[src/rtl/sevenseg_pkg.sv]
// Shared types and constants for the seven-segment scan driver.
// Segment vectors are ordered GFEDCBA (bit 6 = G, bit 0 = A).
package sevenseg_pkg;

  typedef logic [6:0] seg_t;

  localparam seg_t SEG_BLANK_N = 7'h7F;
  localparam seg_t SEG_BLANK   = 7'h00;

  typedef enum logic {
    DEAD  = 1'b0,
    DRIVE = 1'b1
  } scan_state_t;

endpackage

[src/rtl/digits_to_segments.sv]
// Hex nibble to active-low GFEDCBA segment pattern; purely combinational.
// Latency: none; backpressure: none.
module digits_to_segments
  import sevenseg_pkg::*;
(
  input  logic [3:0] digit,
  output seg_t       segs_n
);

  always_comb begin
    segs_n = SEG_BLANK_N;
    case (digit)
      4'h0: segs_n = 7'h40;
      4'h1: segs_n = 7'h79;
      4'h2: segs_n = 7'h24;
      4'h3: segs_n = 7'h30;
      4'h4: segs_n = 7'h19;
      4'h5: segs_n = 7'h12;
      4'h6: segs_n = 7'h02;
      4'h7: segs_n = 7'h78;
      4'h8: segs_n = 7'h00;
      4'h9: segs_n = 7'h10;
      4'hA: segs_n = 7'h08;
      4'hB: segs_n = 7'h03;
      4'hC: segs_n = 7'h46;
      4'hD: segs_n = 7'h21;
      4'hE: segs_n = 7'h06;
      4'hF: segs_n = 7'h0E;
      default: segs_n = SEG_BLANK_N;
    endcase
  end

endmodule

[src/rtl/sevenseg_scan_driver.sv]
// Time-multiplexed N-digit seven-segment scan driver with dead time and frame-synchronous shadowing; SEVSEG_LZB_EN adds leading-zero blanking.
// Latency: all outputs registered (one cycle behind the scan state); backpressure: none, load is accepted every cycle.
module sevenseg_scan_driver
  import sevenseg_pkg::*;
#(
  parameter int NUM_DIGITS        = 4,
  parameter int REFRESH_DIV       = 100000,
  parameter int DEAD_CYCLES       = 1000,
  parameter bit ACTIVE_LOW_SEGS   = 1'b1,
  parameter bit ACTIVE_LOW_ANODES = 1'b1
) (
  input  logic                    clk,
  input  logic                    rst_n,
  input  logic [4*NUM_DIGITS-1:0] value,
  input  logic [NUM_DIGITS-1:0]   dp,
  input  logic [NUM_DIGITS-1:0]   digit_en,
  input  logic                    load,
  output seg_t                    segs,
  output logic                    dp_o,
  output logic [NUM_DIGITS-1:0]   anodes,
  output logic                    frame_done
);

  localparam int CW = (REFRESH_DIV > 1) ? $clog2(REFRESH_DIV) : 1;
  localparam int IW = (NUM_DIGITS > 1) ? $clog2(NUM_DIGITS) : 1;

  localparam logic [CW-1:0]         CNT_MAX  = CW'(REFRESH_DIV - 1);
  localparam logic [CW-1:0]         DEAD_LIM = CW'(DEAD_CYCLES);
  localparam logic [IW-1:0]         IDX_MAX  = IW'(NUM_DIGITS - 1);
  localparam logic [NUM_DIGITS-1:0] AN_OFF   = {NUM_DIGITS{ACTIVE_LOW_ANODES}};
  localparam seg_t                  SEG_OFF  = ACTIVE_LOW_SEGS ? SEG_BLANK_N : SEG_BLANK;
  localparam logic                  DP_OFF   = ACTIVE_LOW_SEGS;

  logic [CW-1:0] cnt, cnt_nxt;
  logic [IW-1:0] idx, idx_nxt;
  logic          slot_wrap;
  logic          frame_wrap;
  logic          first;
  logic          frame_load;

  scan_state_t   state, state_nxt;

  logic [4*NUM_DIGITS-1:0] pend_val, sh_val;
  logic [NUM_DIGITS-1:0]   pend_dp,  sh_dp;
  logic [NUM_DIGITS-1:0]   pend_en,  sh_en;
  logic [NUM_DIGITS-1:0]   eff_en;

  logic [3:0]              cur_digit;
  seg_t                    dec_n;
  logic                    lit;
  logic [NUM_DIGITS-1:0]   onehot;
  seg_t                    segs_nxt;
  logic                    dp_nxt;
  logic [NUM_DIGITS-1:0]   anodes_nxt;

  // Slot counter and digit index
  always_comb begin
    slot_wrap  = (cnt == CNT_MAX);
    frame_wrap = slot_wrap && (idx == IDX_MAX);
    cnt_nxt    = slot_wrap ? '0 : cnt + 1'b1;
    idx_nxt    = idx;
    if (slot_wrap) begin
      idx_nxt = (idx == IDX_MAX) ? '0 : idx + 1'b1;
    end
    frame_load = frame_wrap || first;
  end

  always_ff @(posedge clk or negedge rst_n) begin
    if (!rst_n) begin
      cnt   <= '0;
      idx   <= '0;
      first <= 1'b1;
    end else begin
      cnt   <= cnt_nxt;
      idx   <= idx_nxt;
      first <= 1'b0;
    end
  end

  // State tracks the phase of the counter value it is registered with
  always_comb begin
    state_nxt = state;
    case (state)
      DEAD:    if (cnt_nxt >= DEAD_LIM) state_nxt = DRIVE;
      DRIVE:   if (cnt_nxt <  DEAD_LIM) state_nxt = DEAD;
      default: state_nxt = DEAD;
    endcase
  end

  always_ff @(posedge clk or negedge rst_n) begin
    if (!rst_n) begin
      state <= DEAD;
    end else begin
      state <= state_nxt;
    end
  end

  always_ff @(posedge clk or negedge rst_n) begin
    if (!rst_n) begin
      pend_val <= '0;
      pend_dp  <= '0;
      pend_en  <= '0;
    end else if (load) begin
      pend_val <= value;
      pend_dp  <= dp;
      pend_en  <= digit_en;
    end
  end

  // Shadow only moves at the frame boundary so a frame never tears
  always_ff @(posedge clk or negedge rst_n) begin
    if (!rst_n) begin
      sh_val <= '0;
      sh_dp  <= '0;
      sh_en  <= '0;
    end else if (frame_load) begin
      sh_val <= pend_val;
      sh_dp  <= pend_dp;
      sh_en  <= pend_en;
    end
  end

`ifdef SEVSEG_LZB_EN
  logic [NUM_DIGITS-1:0] lzb_mask_nxt, lzb_mask;
  logic                  leading;

  // Mask is derived from the data about to enter the shadow, so both land together
  always_comb begin
    lzb_mask_nxt = '0;
    leading      = 1'b1;
    for (int i = NUM_DIGITS - 1; i >= 1; i--) begin
      if (leading && (pend_val[4*i +: 4] == 4'h0)) begin
        lzb_mask_nxt[i] = 1'b1;
      end else begin
        leading = 1'b0;
      end
    end
  end

  always_ff @(posedge clk or negedge rst_n) begin
    if (!rst_n) begin
      lzb_mask <= '0;
    end else if (frame_load) begin
      lzb_mask <= lzb_mask_nxt;
    end
  end

  assign eff_en = sh_en & ~lzb_mask;
`else
  assign eff_en = sh_en;
`endif

  assign cur_digit = sh_val[{idx, 2'b00} +: 4];

  digits_to_segments u_dec (
    .digit  (cur_digit),
    .segs_n (dec_n)
  );

  always_comb begin
    lit        = (state == DRIVE) && eff_en[idx];
    onehot     = lit ? (NUM_DIGITS'(1) << idx) : '0;
    anodes_nxt = ACTIVE_LOW_ANODES ? ~onehot : onehot;
    segs_nxt   = SEG_OFF;
    dp_nxt     = DP_OFF;
    if (lit) begin
      segs_nxt = ACTIVE_LOW_SEGS ? dec_n : ~dec_n;
      dp_nxt   = ACTIVE_LOW_SEGS ? ~sh_dp[idx] : sh_dp[idx];
    end
  end

  always_ff @(posedge clk or negedge rst_n) begin
    if (!rst_n) begin
      anodes     <= AN_OFF;
      segs       <= SEG_OFF;
      dp_o       <= DP_OFF;
      frame_done <= 1'b0;
    end else begin
      anodes     <= anodes_nxt;
      segs       <= segs_nxt;
      dp_o       <= dp_nxt;
      frame_done <= frame_wrap;
    end
  end

endmodule
[config.mk]
export PLATFORM = ihp-sg13g2
export DESIGN_NAME = sevenseg_scan_driver
export DESIGN_NICKNAME = d
export VERILOG_FILES = /design/src/rtl/sevenseg_pkg.sv /design/src/rtl/digits_to_segments.sv /design/src/rtl/sevenseg_scan_driver.sv
export SDC_FILE = /design/constraint.sdc
export NUM_CORES = 1
export LEC_CHECK = 0
export BUFFER_PORTS_ARGS = -buffer_cell sg13g2_buf_4
export CELL_PAD_IN_SITES_DETAIL_PLACEMENT = 0
export CELL_PAD_IN_SITES_GLOBAL_PLACEMENT = 1
export CORE_ASPECT_RATIO = 0.7
export CORE_MARGIN = 20
export CORE_UTILIZATION = 49
export DETAILED_ROUTE_END_ITERATION = 10
export PLACE_DENSITY_LB_ADDON = 0.12
export SYNTH_ARGS = -nofsm -noshare
export SYNTH_HDL_FRONTEND = slang
export SYNTH_SLANG_ARGS = --single-unit
[constraint.sdc]
create_clock -name clk -period 1.6 [get_ports clk]
set_input_delay 0.32 -clock clk [delete_from_list [all_inputs] [get_ports clk]]
set_output_delay 0.32 -clock clk [all_outputs]
set_load 0.005 [all_outputs]
==> run_results.csv, run 1 <==
group,metric,value,unit
detailed_routing,wl_per_cell,25.92,µm
worst_setup_path,worstSetupPathType,"reg2reg",
detailed_routing,routed_wirelength,9331,µm
worst_setup_path,path_max_fanout,8,
run_status,violations,"max-fanout violations",
sta,finalHoldViolations,0,
synthesis,avgSynthCellArea,24.10,µm²
worst_hold_path,min_path_type,"in2reg",
synthesis,synth_seq_cells,82,
clocking,clock-sinks,82,
sta,setup_tns,0,ps
floorplan,ios,40,
floorplan,num_rows,24,
clocking,clockBufferDepth,2,
run_status,status,"finished with violations",
synthesis,syn_nets,297,
sta,relSlewSlack,88.71,%
global_route,grt_start_max_net_pins,17,
floorplan,num_tap_cells,0,
global_route,antenna_found_initial,0,
global_route,grt_pass1_wl,14720,µm
synthesis,synth_top_cell_by_area,"dfrbpq_1",
power,power,4.550,mW
worst_setup_path,critical_path_buf_inv_count,1,
floorplan,initial_core_util,52.26,%
sta,rsz0062_at_grt,"no",
sta,setup_viol,0,
worst_setup_path,cp.arrival,1710,ps
clocking,cts_tree,"built",
sta,fin_skew,4.406,ps
detailed_routing,viasPerCell,5.961,
power,p_leak,358.5,nW
detailed_routing,via_count,2146,
clocking,numCtsBuffers,17,
detailed_routing,antenna_left,0,
final_layout,final_cell_mix,"dfrbpq_1 (82), mux2_1 (46), buf_4 (40), inv_1 (32), buf_1 (28)",
clocking,htree_levels,4,
sta,setup_ws,109.0,ps
clocking,clockRootBuffer,"buf_4",
detailed_routing,initialDrtViolationCount,78,
power,peakVddDrop,6.584,mV
sta,drv_fanout,1,
sta,finalCritPeriodShare,93.19,%
final_layout,nets,375,
synthesis,synthCells,270,
worst_setup_path,crit_required,1820,ps
worst_setup_path,slowest_delay,260,ps
placement,gp_congestion,0.4843,
synthesis,synthTopCellsByArea,"dfrbpq_1 (62%), mux2_1 (13%), mux4_1 (3.5%)",
worst_setup_path,crit_path_start_kind,"flip-flop",
detailed_routing,drcViolationCount,0,
clocking,insertion_delay,340,ps
global_route,first_global_vias,2311,
sta,drv_slew,0,
synthesis,seq_area_frac_synth,61.72,%
placement,post-dp-hpwl,6987,µm
synthesis,synth_warnings,1,
worst_setup_path,path_cells,"or4_1 > or4_1 > nor3_2 > nand2b_1 > buf_1 > mux2_1",
floorplan,die_y,136.4,µm
floorplan,core_area,12450,µm²
final_layout,syn2layout_area_growth,16.73,%
placement,portBuffers,39,
floorplan,die_area,24250,µm²
synthesis,ys.flop_type,"dfrbpq_1",
worst_setup_path,slowest_stage,"or4_1",
placement,post-place-ws,71.62,ps
run,max-cap-violations,0,
synthesis,synth.distinct_cells,35,
global_route,grt_use_total,5.575,%
sta,fmax,670.7,MHz
worst_setup_path,crit_top_cell,"or4_1",
floorplan,die_width,177.7,µm
worst_setup_path,worst_setup_path_end_kind,"flip-flop",
final_layout,n_antenna_cell,0,
worst_setup_path,path_delay_family,"simple AND/OR/NAND/NOR gates",
synthesis,syn-cell-area,6508,µm²
sta,fin_crit,1491,ps
power,powerDensity,598.9,nW/µm²
global_route,grt_remaining_overflow,0,
detailed_routing,drt-pass1-iter-count,4,
final_layout,layout_commonest_cell,"dfrbpq_1",
clocking,clk_pin_slew_worst_paths,30,ps
synthesis,synth_top_area_share,61.72,%
final_layout,drive_above_1_share,18.89,%
sta,worst_pin_slew,283.1,ps
## repair_timing
action,CTS,global route
hold buffers,0,0
setup buffers,0,0
endpoints found under the setup margin,0,5
resized for setup,0,1
## layout make-up
cell class,instances,area [µm²]
fill,594,4857
sequential,82,4017
multi-input combinational,157,2201
timing repair buffer,71,805.6
clock buffer,17,391.9
inverter,18,97.98
clock inverter,14,76.20
tie,1,7.258
## power by group
group	internal, mW	switching, mW
Clock	0.780	0.535
Combinational	0.165	0.111
Sequential	2.91	0.0506
## synth_stat cells, types with 3 or more instances
cell,n
xor2_1,5
dfrbpq_1,82
nor2b_1,4
nand2_1,12
inv_1,18
buf_2,3
nor4_1,4
buf_1,6
nor2_1,7
nor3_1,14
o21ai_1,5
xnor2_1,10
mux2_1,46
a21oi_1,7
nand2b_1,5
mux2_2,4
nand3_1,5
nand4_1,3
mux4_1,6
## kinds of logic after synthesis
family                 synth area share [%]
AO/OA/AOI/OAI                         2.509
XOR/XNOR                              3.345
multiplexers                          17.56
buffers and inverters                 4.349
AND/OR/NAND/NOR                       10.40
other                                0.1115
flip-flops                            61.72
## worst reg2reg max path, stage by stage, from the launching register on
cell and delay [ps]:
dfrbpq_1 220, or4_1 260, or4_1 260, nor3_2 90
nand2b_1 140, buf_1 220, mux2_1 200
## registers in the layout, summed over array words and instances, names as in the netlist
name        flops
cnt            17
pend_val       16
sh_val         16
segs            7
anodes          4
eff_en          4
pend_dp         4
pend_en         4
sh_dp           4
idx             2
dp_o            1
first           1
frame_done      1
state           1
## worst paths after layout
kind / cells after the start / slack, ps / startpoint / end
max: 6 / 110 / cnt[11] / sh_val[8]
max reg2reg: 6 / 110 / cnt[11] / sh_val[8]
max in group asynchronous: 3 / 930 / rst_n / cnt[3]
min in group asynchronous: 1 / 200 / rst_n / pend_val[7]
min: 2 / 170 / dp[2] / pend_dp[2]
min reg2reg: 1 / 300 / cnt[2] / cnt[2]
## layer usage
metal | up-vias | routed length, µm | track usage (%)
Metal5 | - | 0 | 0
Metal4 | 0 | 41 | 0
Metal3 | 8 | 4830 | 10.35
Metal2 | 958 | 4459 | 12.12
Metal1 | 1180 | - | -
## metrics by stage
stage                     hold WS [ps]  cell area [µm²]  utilization (%)  instances
after floorplan                  267.8             6508                -        270
after global placement           279.5             7127            57.23        329
after detailed placement         287.4             7127            57.23        329
after CTS                        155.7             7595            60.98        360
after global routing             133.0             7597            61.00        360
final                            172.8             7597            61.00        360
Note: power is estimated with default switching activity, not from simulation.
==> run 2, diff against run 1 <==
Settings changed: ABC_AREA set to 1, CORE_UTILIZATION 49 to 48, SLEW_MARGIN set to 20.
==> run 2 against run 1 <==
The run still ends with max-fanout violations unresolved. Largest power group unchanged. Synthesized area fell by 0.98%. Register-to-register slack got worse by 50 ps. Highest routed layer unchanged. Critical path depth rose by 5. Via count rose by 13%. Critical endpoint is now state. Non-clock buffer count rose by 12.
==> run_results.csv, run 2 <==
group,metric,value,unit
final_layout,final_cell_mix,"dfrbpq_1 (79), inv_1 (57), mux2_1 (48), buf_4 (41), buf_1 (39)",
final_layout,syn2layout_area_growth,21.06,%
synthesis,avgSynthCellArea,20.20,µm²
sta,relSlewSlack,90.48,%
placement,post-dp-hpwl,7622,µm
sta,rsz0062_at_grt,"yes",
synthesis,syn-cell-area,6445,µm²
clocking,cts_tree,"built",
clocking,clock-sinks,82,
global_route,grt_use_total,5.689,%
placement,placed_cell_area,7287,µm²
detailed_routing,via_count,2428,
synthesis,synth_top_cell_by_area,"dfrbpq_1",
sta,setup_viol,0,
synthesis,synth.distinct_cells,27,
final_layout,layout_commonest_cell,"dfrbpq_1",
synthesis,synthTopCellsByArea,"dfrbpq_1 (62%), mux2_1 (14%), inv_1 (3.7%)",
detailed_routing,viasPerCell,5.686,
clocking,clk_pin_slew_worst_paths,30,ps
sta,fin_skew,5.738,ps
placement,gp_congestion,0.4911,
global_route,grt_pass1_wl,15680,µm
floorplan,die_y,136.9,µm
final_layout,nFillCells,643,
worst_hold_path,min_path_type,"in2reg",
final_layout,top_regs,"cnt (17), pend_val (16), sh_val (16)",
final_layout,multi_input_area,2123,µm²
clocking,hold_buffers,0,
detailed_routing,highest_layer,"Metal4",
worst_setup_path,crit_path_start_kind,"flip-flop",
worst_setup_path,worstSetupPathType,"reg2reg",
synthesis,synth_common_cells,"dfrbpq_1 (82), mux2_1 (48), inv_1 (44), nand2_1 (31), nor2_1 (26)",
floorplan,num_tap_cells,0,
synthesis,seq_area_frac_synth,62.33,%
power,p_leak,343.5,nW
clocking,insertion_delay,340,ps
synthesis,synth_seq_cells,82,
sta,drv_slew,0,
global_route,antenna_found_initial,0,
power,power,4.523,mW
global_route,first_global_vias,2715,
synthesis,ys.flop_type,"dfrbpq_1",
floorplan,die_area,24440,µm²
global_route,grt_start_max_net_pins,17,
synthesis,synth_top_area_share,62.33,%
detailed_routing,wl_metal4,63,µm
detailed_routing,drcViolationCount,0,
sta,fmax,649.2,MHz
placement,portBuffers,39,
synthesis,syn_nets,346,
detailed_routing,initialDrtViolationCount,75,
final_layout,fin_area,7802,µm²
detailed_routing,drt-pass1-iter-count,4,
sta,drv_fanout,1,
sta,fin_crit,1540,ps
sta,setup_tns,0,ps
final_layout,n_antenna_cell,0,
clocking,htree_levels,4,
power,peakVddDrop,4.739,mV
synthesis,synth_warnings,1,
clocking,clockBufferDepth,2,
final_layout,seqCellArea,4023,µm²
floorplan,core_area,12540,µm²
clocking,clockRootBuffer,"buf_4",
detailed_routing,routed_wirelength,9917,µm
floorplan,num_rows,24,
worst_setup_path,worst_setup_path_end_kind,"flip-flop",
synthesis,yosysMostFrequentCell,"dfrbpq_1",
final_layout,nets,442,
final_layout,utilization,62.21,%
run,max-cap-violations,0,
worst_setup_path,path_max_fanout,4,
power,powerDensity,579.8,nW/µm²
synthesis,synthCells,319,
clocking,numCtsBuffers,17,
sta,finalCritPeriodShare,96.28,%
detailed_routing,wl_per_cell,23.22,µm
sta,finalHoldViolations,0,
floorplan,ios,40,
final_layout,largest_reg_flops,17,
sta,worst_pin_slew,238.6,ps
detailed_routing,wl_metal2,4350,µm
worst_setup_path,cp.arrival,1760,ps
floorplan,initial_core_util,51.39,%
floorplan,die_width,178.5,µm
worst_setup_path,crit_required,1820,ps
global_route,grt_remaining_overflow,0,
final_layout,top_register,"cnt",
final_layout,drive_above_1_share,18.03,%
run_status,violations,"max-fanout violations",
detailed_routing,wl_metal3,5503,µm
detailed_routing,antenna_left,0,
run_status,status,"finished with violations",
## run 2: changes by cell type after synthesis, moves of 6 or more
| cell | change |
|---|---|
| inv_1 | +26 |
| nand2_1 | +19 |
| nor2_1 | +19 |
| a22oi_1 | +10 |
| nor3_1 | -7 |
| mux4_1 | -6 |
| nand3_1 | +6 |
## run 2: cell families (layout without fill, tap and decap cells)
kind of cell              count (synthesis)  count (layout)  share of synthesized area, %
and+or+nand+nor                         106             106                         14.08
DFF                                      82              82                         62.33
buffers and inverters                    52             160                         4.786
muxes                                    48              48                         13.51
AOI/OAI and AO/OA                        23              23                         3.598
xor gates and xnor gates                  7               7                         1.577
other                                     1               1                        0.1126
## run 2: worst paths after layout
| check | startpoint | to | slack, ps | cells past startpoint |
|---|---|---|---|---|
| max | cnt[1] | state | 60 | 11 |
| min | digit_en[2] | pend_en[2] | 170 | 2 |
| max reg2reg | cnt[1] | state | 60 | 11 |
| min reg2reg | cnt[1] | cnt[1] | 300 | 1 |
| max in group asynchronous | rst_n | pend_dp[1] | 950 | 3 |
| min in group asynchronous | rst_n | pend_val[13] | 340 | 2 |
## run 2: final cells by class
class | instances | share of cell area (%)
Sequential cell | 82 | 51.56
Multi-Input combinational cell | 184 | 27.21
Timing Repair Buffer | 83 | 11.72
Clock buffer | 17 | 5.023
Inverter | 46 | 3.419
Clock inverter | 14 | 0.9767
Tie cell | 1 | 0.09302
## run 2: worst max-delay path: stages, from the launching register on
cell and delay, ps:
dfrbpq_2 200, nand2_2 60, nor3_2 110, nand4_1 160
nor3_2 140, nand4_1 160, nor2_2 140, buf_1 90
nand4_1 120, xnor2_1 140, nand2_2 40, nand2_1 50
## run 2: layer usage
metal / track usage, % / vias to the layer above
Metal1: - / 1329
Metal2: 10.86 / 1083
Metal3: 11.71 / 16
Metal4: 0 / 0
Metal5: 0 / -
## run 2: power breakdown
part / internal (mW) / switching [mW] / total (mW)
clock network: 0.780 / 0.533 / 1.31
logic: 0.149 / 0.0981 / 0.248
registers: 2.91 / 0.0531 / 2.96
## run 2: repair_timing
action / CTS / global route
resized for setup: 0 / 7
endpoints found under the setup margin: 0 / 2
setup buffers: 0 / 4
## run 2: metrics by stage
step	hold WS (ps)	setup WS [ps]	instances
floorplan	270.7	50.84	319
global placement	296.6	98.67	392
detailed placement	293.9	70.21	392
CTS	153.1	56.89	423
global route	135.8	-144.2	427
finish	173.5	59.58	427
